`src/rtl/cpu_pkg.sv`:
```
// Shared definitions for the CPU-side interrupt controller: FSM encoding,
// source count, PC width and the fixed-priority selector.
package cpu_pkg;

   localparam int NUM_INT = 4;
   localparam int ADDR_W  = 10;

   localparam logic [1:0] ST_IDLE = 2'd0;
   localparam logic [1:0] ST_REQ  = 2'd1;
   localparam logic [1:0] ST_SERV = 2'd2;

   typedef enum logic [1:0] {
      IDLE = ST_IDLE,
      REQ  = ST_REQ,
      SERV = ST_SERV
   } state_t;

   // Lowest set bit wins; bit 0 (pInt1) has the highest priority.
   function automatic logic [1:0] prio_idx(input logic [NUM_INT-1:0] elig);
      logic [1:0] idx;
      idx = '0;
      for (int i = NUM_INT - 1; i >= 0; i--) begin
         if (elig[i]) idx = i[1:0];
      end
      return idx;
   endfunction

endpackage

```
`src/rtl/int_edge_det.sv`:
```
// Per-line rising-edge detector with an optional two-flop synchroniser
// in front of the history flop.
module int_edge_det #(
   parameter bit SYNC = 1'b0
) (
   input  logic clk,
   input  logic reset,
   input  logic req,
   output logic rise
);

   logic sampled;
   logic prev;

   generate
      if (SYNC) begin : g_sync
         logic [1:0] sync_ff;
         always_ff @(posedge clk or posedge reset) begin
            if (reset) sync_ff <= '0;
            else       sync_ff <= {sync_ff[0], req};
         end
         assign sampled = sync_ff[1];
      end else begin : g_nosync
         assign sampled = req;
      end
   endgenerate

   always_ff @(posedge clk or posedge reset) begin
      if (reset) prev <= 1'b0;
      else       prev <= sampled;
   end

   assign rise = sampled & ~prev;

endmodule

```
`src/rtl/int_ctrl.sv`:
```
// Four-source interrupt controller: pending capture, masking, fixed priority
// and a non-nesting request/ack/return handshake with the CPU.
module int_ctrl
   import cpu_pkg::*;
#(
   parameter logic [ADDR_W-1:0]  VEC_BASE   = 10'h3C0,
   parameter logic [ADDR_W-1:0]  VEC_STRIDE = 10'd16,
   parameter logic [NUM_INT-1:0] MASK_RST   = 4'b0000,
   parameter bit                 SYNC       = 1'b0
) (
   input  logic               clk,
   input  logic               reset,
   input  logic [NUM_INT-1:0] int_req,
   input  logic               mask_we,
   input  logic [NUM_INT-1:0] mask_in,
   input  logic               int_ack,
   input  logic               int_ret,
   output logic               irq,
   output logic [1:0]         int_vec,
   output logic [ADDR_W-1:0]  int_addr,
   output logic [NUM_INT-1:0] pending,
   output logic               in_service
);

   state_t             state, state_nx;
   logic [1:0]         vec_nx;
   logic [NUM_INT-1:0] mask;
   logic [NUM_INT-1:0] rise;
   logic [NUM_INT-1:0] clr;
   logic [NUM_INT-1:0] eligible;

   generate
      for (genvar g = 0; g < NUM_INT; g++) begin : g_edge
         int_edge_det #(.SYNC(SYNC)) u_edge (
            .clk   (clk),
            .reset (reset),
            .req   (int_req[g]),
            .rise  (rise[g])
         );
      end
   endgenerate

   assign eligible = pending & ~mask;

   always_comb begin
      state_nx = state;
      vec_nx   = int_vec;
      clr      = '0;
      case (state)
         IDLE: begin
            if (|eligible) begin
               state_nx = REQ;
               vec_nx   = prio_idx(eligible);
            end
         end
         REQ: begin
            // Ack beats a concurrent mask of the latched source.
            if (int_ack) begin
               state_nx     = SERV;
               clr[int_vec] = 1'b1;
            end else if (mask[int_vec]) begin
               state_nx = IDLE;
            end
         end
         SERV: begin
            if (int_ret) state_nx = IDLE;
         end
         default: state_nx = IDLE;
      endcase
   end

   always_ff @(posedge clk or posedge reset) begin
      if (reset) begin
         state   <= IDLE;
         int_vec <= '0;
      end else begin
         state   <= state_nx;
         int_vec <= vec_nx;
      end
   end

   // A fresh edge in the same cycle as the ack keeps the bit set.
   always_ff @(posedge clk or posedge reset) begin
      if (reset) pending <= '0;
      else       pending <= (pending & ~clr) | rise;
   end

   always_ff @(posedge clk or posedge reset) begin
      if (reset)        mask <= MASK_RST;
      else if (mask_we) mask <= mask_in;
   end

   assign irq        = (state == REQ);
   assign in_service = (state == SERV);
   assign int_addr   = VEC_BASE + ADDR_W'(int_vec) * VEC_STRIDE;

endmodule

```
`config.mk`:
```
export PLATFORM = ihp-sg13g2
export DESIGN_NAME = int_ctrl
export DESIGN_NICKNAME = d
export VERILOG_FILES = /design/src/rtl/cpu_pkg.sv /design/src/rtl/int_edge_det.sv /design/src/rtl/int_ctrl.sv
export SDC_FILE = /design/constraint.sdc
export NUM_CORES = 1
export LEC_CHECK = 0
export ABC_CLOCK_PERIOD_IN_PS = 1000
export BUFFER_PORTS_ARGS = -buffer_cell sg13g2_buf_2
export CAP_MARGIN = 10
export CORE_AREA = 18 18 81 84
export CTS_CLUSTER_SIZE = 5
export DETAILED_ROUTE_END_ITERATION = 8
export DIE_AREA = 0 0 99 102
export MAX_ROUTING_LAYER = Metal4
export SLEW_MARGIN = 40
export SYNTH_ARGS = -nofsm -noshare
export SYNTH_HDL_FRONTEND = slang
export SYNTH_HIERARCHICAL = 1
export SYNTH_SLANG_ARGS = --single-unit
```
`constraint.sdc`:
```
create_clock -name clk -period 1 [get_ports clk]
set_input_delay 0.2 -clock clk [delete_from_list [all_inputs] [get_ports clk]]
set_output_delay 0.2 -clock clk [all_outputs]
set_load 0.02 [all_outputs]
```
Yosys cells after proc, flatten, opt, wreduce, memory -nomap -nowiden
Cells that the tools add are included.
Storage, ports and cells
  register bits after elaboration: 16
  bits in latches: 0
  bits in writable memories: 0
  memory bits (read-only): 0
  output and inout bits: 18
  logic and storage cells: 49
  memories: 0
Cells by class
  $add $sub $neg: 1
  multipliers: 0
  divide/modulo/power cells: 0
  order comparisons: 2
  equal/unequal tests: 5
  shift-type cells: 0
  multiplexer cells: 15
  bitwise operators: 13
  reductions and logical operators: 5
Operator list (count)
  2-bit 2-to-1 mux: 8
  7-bit by 7-bit adder with 8-bit output (first input constant): 1
  4-bit AND: 2
  4-bit 2-to-1 mux: 2
  4-bit NOT: 2
  2-bit one-hot mux with 3 select lines: 1
  1-bit AND: 4
  2-bit inequality test (second input constant): 2
  1-bit NOT: 4
  4-bit OR: 1
  4-bit OR reduction: 1
  2-bit by 3-bit less-than comparator with 1-bit output (second input constant): 1
  3-bit by 2-bit inequality test with 1-bit output (second input constant): 1
  3-bit AND reduction: 1
  1-bit binary-select mux with 2-bit select: 1
  1-bit demux with 2-bit select: 1
  2-bit by 1-bit == test with 1-bit output (second input constant): 1
  2-bit == test (second input constant): 1
  2-bit by 1-bit >= comparator with 1-bit output (second input constant): 1
  2-bit zero test: 1
  1-bit 2-to-1 mux: 2
  2-bit AND reduction: 1
  1-bit logical AND: 1

Longest topological paths before layout
Gate-level depths: netlist of run 1.
  depth in word-level cells: 9
  depth in mapped cells: 4

Hierarchy
The synthesis of run 1 kept the hierarchy.
Modules (own cells, without submodules)
  int_ctrl: instances 1, cells an instance 67, area an instance 1115.8 um2, sequential area each 587.9 um2
  int_edge_det: instances 4, cells an instance 3, area an instance 67.1 um2, sequential area each 49.0 um2

Least setup slack after synthesis of run 1
No wires, ideal clock.
  kind: register to register
  start point: register state[0]
  end point: register pending[1]
  data arrival time: 0.623 ns
  required time: 0.881 ns
  slack: 0.258 ns
  cell stages (with the launch flop): 5
  path buffers: 0
  cell sequence: dfrbpq_1 > inv_1 > nor2_2 > nand4_1 > a21o_1
Between the ends
  cells in the longest elaborated chain, start to end: 5
RTL lines
  start, declared: RTL line int_ctrl.sv:25  | state_t state, state_nx;
  start signal, assigned: RTL line int_ctrl.sv:77  | state <= state_nx;
  2-bit by 1-bit == test with 1-bit output
  net irq: RTL line int_ctrl.sv:18  | output logic irq,
  4-bit 2-to-1 mux: RTL line int_ctrl.sv:49  | case (state)
  4-bit NOT: RTL line int_ctrl.sv:85  | else pending <= (pending & ~clr) | rise;
  4-bit AND: RTL line int_ctrl.sv:85
  4-bit OR: RTL line int_ctrl.sv:85
  end signal, assigned: RTL line int_ctrl.sv:85
  end, declared: RTL line int_ctrl.sv:21  | output logic [NUM_INT-1:0] pending,
The timed path passes the listed nets, and every way through them passes these cells.
A chain may end at the register's enable or synchronous reset.

Worst setup path after layout of run 1
  start point: register state[1]
  end point: output in_service
Between the ends
  cells in the longest elaborated chain, start to end: 1
RTL lines
  2-bit == test: RTL line int_ctrl.sv:94  | assign in_service = (state == SERV);
  end, declared: RTL line int_ctrl.sv:22  | output logic in_service
Every way passes these cells.

==> results.yml, run 1 <==
synthesis:
  synth_seq_area_share: 0.566
  synth_area_leaders: "dfrbpq_1, buf_1, mux2_1"
  yosys.area.top_type: "dfrbpq_1"
  ys_warn_count: 7
  synth_top_area_share: 0.566
  avgSynthCellArea_um2: 17.5
  netlist_area_um2: 1380
  synth_seq_cells: 16
  synthCells: 79
  synth.distinct_cells: 22
cells_and_area:
  antenna_cells: 0
  syn2layout_area_growth_pct: 18.3
  n_fill_cell: 264
  mostFrequentLayoutCell: "buf_2"
  drive_above_1_share: 0.314
  nets: 120
  final_cell_mix: "buf_2, dfrbpq_1, inv_1"
  utilization: 0.409
setup_path:
  crit_path_max_fanout: 5
  arrival_ns: 0.69
  worst-setup-path-type: "register to output pin"
  critPathCaptureType: "output pin"
  rr_endpoint: "pending[3]"
  r2r_start: "state[0]"
  cp.required_ns: 0.80
  r2r_slack_ns: 0.22
  rr_worst_depth: 4
  crit_path_start_kind: "register"
cts:
  cts_buffers: 5
  clock_sink_count: 16
  cts_tree: "done"
  cts.repair.resized: 0
  cts_root_buffer: "buf_2"
  worstSkewPairLatency_ns: 0.18
  clk_pin_slew_worst_paths_ns: 0.05
  cts_max_path_buffers: 2
  cts_hold_buf: 0
  h-tree-depth: 2
  cts_setup_buffers: 0
route:
  drt_wl_total_um: 2410
  vias: 540
  drtIter0Drc: 54
  wl_per_cell_um: 22.9
  drc_errors: 0
  antenna_left: 0
  drt_first_pass_iters: 4
  avgViaCountPerCell: 5.14
status:
  outcome: "finished clean"
worst_hold_path:
  holdCritPathClass: "input port to register"
  hold-path-endpoint: "g_edge[3].u_edge/prev"
  holdPathStages: 1
  hp-start: "int_req[3]"
pwr:
  power_density_nw_per_um2: 1220
  cellLeakagePower_nw: 153
  vdd_drop_max_mv: 5.32
job:
  cap_violations: 0
grt:
  grt_pass1_wl_um: 3920
  grt_max_degree: 9
  grt_pass1_vias: 634
  grt_antenna_before_repair: 0
  overflow: 0
  track_usage: 0.0514
sta:
  slew_violations: 0
  hold_viol_final: 0
  slew_headroom: 0.922
  fanout_violations: 0
  worst_slew_pin_slew_ns: 0.195
  setup_viol: 0
  timing.final.crit_period_ns: 0.890
  fmax_mhz: 1120
  rsz0062_at_grt: "no"
  period_share: 0.890
  fin_skew_ns: 0.00292
  fin_tns_setup_ns: 0
die:
  tap-cell-count: 0
  die_x_um: 99
  rows: 17
  initial_core_util: 0.345
  ioPinCount: 31
  dieArea_um2: 10100
  coreArea_um2: 4010
  die_h_um: 102
place:
  place.port_buffers: 22
  hpwl_um: 2040
  gp_congestion: 0.611
worst max-delay path, stage by stage, from the launching register on:
cell	delay (ns)
dfrbpq_1	0.23
nor2b_1	0.15
buf_2	0.13
state kept, by name (all words and copies together) (netlist names):
name / cells
g_edge.u_edge/prev: 4
mask: 4
pending: 4
int_vec: 2
state: 2
logic make-up after synthesis:
| group | synth area share |
|---|---|
| mux | 0.0524 |
| buf+inv | 0.0839 |
| flops | 0.566 |
| other cells | 0.0105 |
| simple gates | 0.193 |
| compound gates | 0.0943 |
metrics by stage:
stage	power (mW)	hold slack, ns	worst slack [ns]	cell area, µm²	cells
2_1_floorplan	1.56	0.232	0.258	1430	85
3_3_place_gp	1.79	0.295	0.224	1590	100
3_5_place_dp	1.80	0.298	0.202	1590	100
4_1_cts	2.02	0.107	0.0929	1640	105
5_1_grt	2.13	0.0887	0.0315	1640	105
6_report	2.00	0.112	0.110	1640	105
power by group:
group	internal, mW	switching (mW)
Clock	0.0985	0.125
Sequential	1.07	0.115
Combinational	0.270	0.323
how the worst max path moves through the flow:
stage / startpoint / endpoint / cells past startpoint
2_1_floorplan: state[0] / pending[1] / 4
3_3_place_gp: int_ack / pending[0] / 4
3_5_place_dp: int_ack / pending[0] / 4
4_1_cts: state[1] / in_service / 2
5_1_grt: state[1] / in_service / 2
6_report: state[1] / in_service / 2
cells in the mapped netlist:
master / number
mux2_1: 4
buf_1: 10
or3_1: 1
nor2b_2: 4
tiehi: 1
inv_1: 8
nand4_1: 2
nand2b_1: 7
nor2_2: 1
nor4_1: 1
tielo: 1
nor3_1: 2
dfrbpq_1: 16
a221oi_1: 1
a21o_1: 4
a22oi_1: 1
nand2_1: 1
nor2_1: 3
a21oi_1: 2
nand3b_1: 1
nor2b_1: 4
o21ai_1: 4
layout make-up:
class                      count  area [µm²]  share of cell area
clock buffer                   5        45.4              0.0277
tie                            8        58.1              0.0354
multi-input combinational     43         470               0.287
timing repair buffer          25         238               0.145
inverter                       8        43.5              0.0266
sequential                    16         784               0.478
per-layer routing:
metal   up-vias  GRT usage  routed length [µm]
Metal1      307          -                   -
Metal2      231     0.0921                1340
Metal3        2     0.0598                1060
Metal4        0          0                  10
Metal5        -          -                   0
(Power assumes the default switching activity.)
==> run 2, diff against run 1 <==
--- a/config.mk
+++ b/config.mk
@@ -9,6 +9,7 @@
 export BUFFER_PORTS_ARGS = -buffer_cell sg13g2_buf_2
 export CAP_MARGIN = 10
 export CORE_AREA = 18 18 81 84
+export CTS_BUF_LIST = sg13g2_buf_16
 export CTS_CLUSTER_SIZE = 5
 export DETAILED_ROUTE_END_ITERATION = 8
 export DIE_AREA = 0 0 99 102
@@ -16,5 +17,4 @@
 export SLEW_MARGIN = 40
 export SYNTH_ARGS = -nofsm -noshare
 export SYNTH_HDL_FRONTEND = slang
-export SYNTH_HIERARCHICAL = 1
 export SYNTH_SLANG_ARGS = --single-unit
==> run 2 against run 1 <==
Total power is 36% higher. Global-route usage is 0.43 points lower. Count of clock-buffer cells in the layout stayed put. Setup slack better by 0.061 ns. Critical path type is now register to register. Final cell count is 8.6% lower.
==> results.yml, run 2 <==
status:
  outcome: "finished clean"
cts:
  cts_max_path_buffers: 2
  h-tree-depth: 2
  clk_pin_slew_worst_paths_ns: 0.02
  cts_root_buffer: "buf_16"
  cts_setup_buffers: 0
  cts.repair.resized: 0
  cts_hold_buf: 0
  worstSkewPairLatency_ns: 0.13
  cts_buffers: 5
  clock_sink_count: 16
  cts_tree: "done"
grt:
  overflow: 0
  track_usage: 0.0471
  grt_max_degree: 9
  grt_pass1_wl_um: 3640
  grt_pass1_vias: 558
  grt_antenna_before_repair: 0
cells_and_area:
  mostFrequentLayoutCell: "buf_2"
  utilization: 0.430
  top_regs: "g_edge.u_edge.prev x4, mask x4, pending x4"
  nets: 111
  final_cells: 96
  drive_above_1_share: 0.292
  syn2layout_area_growth_pct: 31.4
  final_cell_mix: "buf_2, dfrbpq_1, nor2b_1, o21ai_1"
  antenna_cells: 0
pwr:
  cellLeakagePower_nw: 154
  vdd_drop_max_mv: 8.62
  power_density_nw_per_um2: 1570
  finalPower_mw: 2.71
die:
  tap-cell-count: 0
  ioPinCount: 31
  rows: 17
  dieArea_um2: 10100
  initial_core_util: 0.328
  die_x_um: 99
  coreArea_um2: 4010
  die_h_um: 102
setup_path:
  r2r_start: "state[0]"
  critPathCaptureType: "register"
  crit_path_max_fanout: 5
  arrival_ns: 0.84
  crit_start: "state[0]"
  crit_path_start_kind: "register"
  cp.required_ns: 1.01
  worst-setup-path-type: "register to register"
synthesis:
  synth_seq_cells: 16
  yosys-top-cells-count: "dfrbpq_1, buf_1, nor2b_1, o21ai_1, inv_1"
  synth.distinct_cells: 18
  netlist_area_um2: 1310
  avgSynthCellArea_um2: 18.5
  synth.most_common_cell: "dfrbpq_1"
  synth_area_leaders: "dfrbpq_1, buf_1, mux2_1"
  synth_ff_type: "dfrbpq_1"
  yosys.area.top_type: "dfrbpq_1"
  synth_seq_area_share: 0.597
  synth_top_area_share: 0.597
  synthCells: 71
  ys_warn_count: 1
place:
  place_inst: 91
  post-place-ws_ns: 0.138
  hpwl_um: 1930
  place.port_buffers: 22
  gp_congestion: 0.605
sta:
  fmax_mhz: 1210
  slew_headroom: 0.911
  slew_violations: 0
  fanout_violations: 0
  period_share: 0.829
  setup_viol: 0
  fin_tns_setup_ns: 0
  timing.final.crit_period_ns: 0.829
  hold_viol_final: 0
  fin_skew_ns: 0.000529
  worst_slack_ns: 0.171
  rsz0062_at_grt: "no"
  worst_slew_pin_slew_ns: 0.223
route:
  vias: 496
  drtIter0Drc: 69
  wl_per_cell_um: 24.1
  antenna_left: 0
  drc_errors: 0
  avgViaCountPerCell: 5.17
  drt_wl_total_um: 2310
  drt_first_pass_iters: 3
worst_hold_path:
  hp-start: "int_req[2]"
  holdCritPathClass: "input port to register"
job:
  cap_violations: 0
## run 2: cell count changes after synthesis, moves of 2 or more
| cell | change |
|---|---|
| inv_1 | -3 |
| nor3_1 | -2 |
| nor2b_1 | +3 |
| nor2b_2 | -4 |
| nand4_1 | -2 |
| a21o_1 | -2 |
| nand2_1 | +3 |
| o21ai_1 | +3 |
| nand2b_1 | -3 |
## run 2: critical path, cell delays in order, from the launching register on
cell and delay, ns:
dfrbpq_1 0.21, nand3b_1 0.16, or2_1 0.16, o21ai_1 0.10, o21ai_1 0.06
## run 2: final timing paths
check                                        end  slack (ns)  depth (start not counted)
hold / removal             g_edge[2].u_edge.prev        0.16                          1
min in group asynchronous                mask[1]        0.51                          3
setup reg to reg                      pending[3]        0.17                          4
setup / recovery                      pending[3]        0.17                          4
hold reg to reg                       pending[2]        0.27                          1
max in group asynchronous               state[1]        0.45                          3
## run 2: cells by family after synthesis
group	count (synthesis)	share of synthesized area
AND/OR/NAND/NOR	21	0.140
flip-flops	16	0.597
buffers and inverters	15	0.0760
AO/OA/AOI/OAI	12	0.0925
multiplexers	5	0.0843
other	2	0.0110
## run 2: layer usage
metal / wire, µm / track usage / vias up
Metal1: - / - / 279
Metal3: 994 / 0.0505 / 0
Metal5: 0 / - / -
Metal2: 1320 / 0.0898 / 217
Metal4: 0 / 0 / 0
## run 2: power by group
part	internal, mW	switching (mW)	total (mW)
Clock	0.725	0.216	0.941
Sequential	1.07	0.110	1.18
Combinational	0.277	0.311	0.589
## run 2: final cells by class
type,count,area (µm²)
Clock buffer,5,227
Sequential cell,16,784
Inverter,5,27.2
Multi-Input combinational cell,38,415
Timing Repair Buffer,24,214
Tie cell,8,58.1
Fill cell,241,2280
## run 2: per-stage QoR
step | hold slack (ns) | instance area (µm²)
after floorplan | 0.232 | 1360
after global placement | 0.247 | 1500
after detailed placement | 0.261 | 1500
after CTS | 0.161 | 1730
after global routing | 0.159 | 1730
final | 0.165 | 1730
==> run 3, diff against run 2 <==
--- a/config.mk
+++ b/config.mk
@@ -5,7 +5,7 @@
 export SDC_FILE = /design/constraint.sdc
 export NUM_CORES = 1
 export LEC_CHECK = 0
-export ABC_CLOCK_PERIOD_IN_PS = 1000
+export ABC_CLOCK_PERIOD_IN_PS = 800
 export BUFFER_PORTS_ARGS = -buffer_cell sg13g2_buf_2
 export CAP_MARGIN = 10
 export CORE_AREA = 18 18 81 84
==> constraint.sdc (replaced) <==
create_clock -name clk -period 0.8 [get_ports clk]
set_input_delay 0.16 -clock clk [delete_from_list [all_inputs] [get_ports clk]]
set_output_delay 0.16 -clock clk [all_outputs]
set_load 0.02 [all_outputs]
==> run 3 against run 2 <==
Final cell count rose by 4.2%. Combinational power rose by 46%. Largest cell class unchanged. Via count rose by 2.2%. Critical path type is now register to output pin. Highest routed layer unchanged. Sequential share of layout area fell by 1.5 points. First-iteration DRC count fell by 55%. Die area did not move. Clock power rose by 23%.
==> results.yml, run 3 (synthesized netlist as in run 2, its figures left out) <==
status:
  outcome: "finished clean"
setup_path:
  worst-setup-path-type: "register to output pin"
  crit_path_start_kind: "register"
  crit_path_max_fanout: 4
  cp.required_ns: 0.64
  arrival_ns: 0.61
  critPathCaptureType: "output pin"
sta:
  hold_viol_final: 0
  fin_tns_setup_ns: 0
  period_share: 0.966
  timing.final.crit_period_ns: 0.773
  whs_ns: 0.124
  slew_headroom: 0.936
  fmax_mhz: 1290
  fanout_violations: 0
  fin_skew_ns: 0.000703
  rsz0062_at_grt: "yes"
  slew_violations: 0
  worst_slew_pin_slew_ns: 0.160
  setup_viol: 0
cells_and_area:
  drive_above_1_share: 0.340
  regArea_um2: 784
  top_regs: "g_edge.u_edge.prev x4, mask x4, pending x4"
  multiInputGateArea_um2: 423
  nets: 115
  syn2layout_area_growth_pct: 35.8
  finish.instance_area_um2: 1780
  final_cell_mix: "buf_2, dfrbpq_1, o21ai_1"
  mostFrequentLayoutCell: "buf_2"
  antenna_cells: 0
  n_fill_cell: 247
route:
  drtIter0Drc: 31
  drt_first_pass_iters: 4
  wl_per_cell_um: 22.2
  avgViaCountPerCell: 5.07
  metal4_length_um: 0
  dr_wl_metal3_um: 973
  drc_errors: 0
  drt_wl_total_um: 2220
  wl_metal2_um: 1250
  antenna_left: 0
  vias: 507
grt:
  grt_max_degree: 9
  grt_antenna_before_repair: 0
  grt_pass1_wl_um: 3470
  track_usage: 0.0452
  overflow: 0
  grt_pass1_vias: 550
cts:
  worstSkewPairLatency_ns: 0.13
  cts_root_buffer: "buf_16"
  cts_tree: "done"
  cts_buffers: 5
  clk_pin_slew_worst_paths_ns: 0.02
  h-tree-depth: 2
  cts_max_path_buffers: 2
  clock_sink_count: 16
  cts_hold_buf: 0
die:
  die_h_um: 102
  rows: 17
  dieArea_um2: 10100
  ioPinCount: 31
  coreArea_um2: 4010
  die_x_um: 99
  tap-cell-count: 0
  initial_core_util: 0.328
pwr:
  clockPowerShare: 0.334
  p_int_mw: 2.69
  combPwrFrac: 0.248
  cellLeakagePower_nw: 151
  vdd_drop_max_mv: 13.9
  power_density_nw_per_um2: 1950
  sw_frac_of_total: 0.228
  power_switching_mw: 0.793
  finalPower_mw: 3.48
  seq_power_share: 0.418
worst_hold_path:
  holdCritPathClass: "input port to register"
place:
  placed_cell_area_um2: 1520
  hpwl_um: 1860
  gp_congestion: 0.595
  place.port_buffers: 22
job:
  cap_violations: 0
==> run 3: changes by cell type in the layout (fill, tap and decap cells not counted), sizes merged <==
cell	previous run	this run
buf	29	33
==> run 3: repair_timing <==
| item | 4_1_cts | 5_1_grt |
|---|---|---|
| setup endpoints to repair | 2 | 5 |
| setup buffers | 0 | 2 |
| cloned | 0 | 0 |
| gates resized for setup | 4 | 1 |
| pin swaps | 0 | 0 |
==> run 3: power groups by stage <==
stage / clock (mW) / combinational, mW / sequential (mW)
2_1_floorplan: 0 / 0.443 / 1.52
3_3_place_gp: 0 / 0.791 / 1.45
3_5_place_dp: 0 / 0.795 / 1.45
4_1_cts: 1.18 / 0.831 / 1.45
5_1_grt: 1.20 / 0.945 / 1.48
6_report: 1.16 / 0.862 / 1.45
==> run 3: stage by stage <==
| stage | setup slack [ns] | std cells | util |
|---|---|---|---|
| finish | 0.0268 | 100 | 0.445 |
| global placement | 0.0251 | 94 | 0.380 |
| floorplan | 0.0505 | 77 | - |
| global route | -0.0333 | 100 | 0.445 |
| CTS | 0.0127 | 99 | 0.439 |
| detailed placement | 0.0180 | 94 | 0.380 |
==> run 3: final timing paths <==
check                                       from               endpoint  slack [ns]  cells after the start
max                                     state[0]                    irq        0.03                      3
min                                   int_req[1]  g_edge[1].u_edge.prev        0.12                      1
max reg2reg                           int_vec[0]               state[0]        0.05                      2
min reg2reg                g_edge[2].u_edge.prev             pending[2]        0.27                      1
max in group asynchronous                  reset               state[1]        0.38                      3
min in group asynchronous                  reset             pending[2]        0.39                      3
==> run 3: layout make-up <==
| class | instances | share of cell area |
|---|---|---|
| sequential | 16 | 0.439 |
| multi-input combinational | 38 | 0.237 |
| inverter | 5 | 0.0153 |
| timing repair buffer | 28 | 0.149 |
| clock buffer | 5 | 0.127 |
| tie | 8 | 0.0326 |
==> run 3: critical path: stages (launching register included) <==
cell and delay (ns):
dfrbpq_1 0.18, buf_2 0.09, nor2b_2 0.13, buf_8 0.09
==> run 3: per-layer routing <==
layer	up-vias	part of all wire	track usage
Metal4	0	0	0
Metal5	-	0	-
Metal2	216	0.56	0.0870
Metal3	0	0.44	0.0479
Metal1	291	-	-
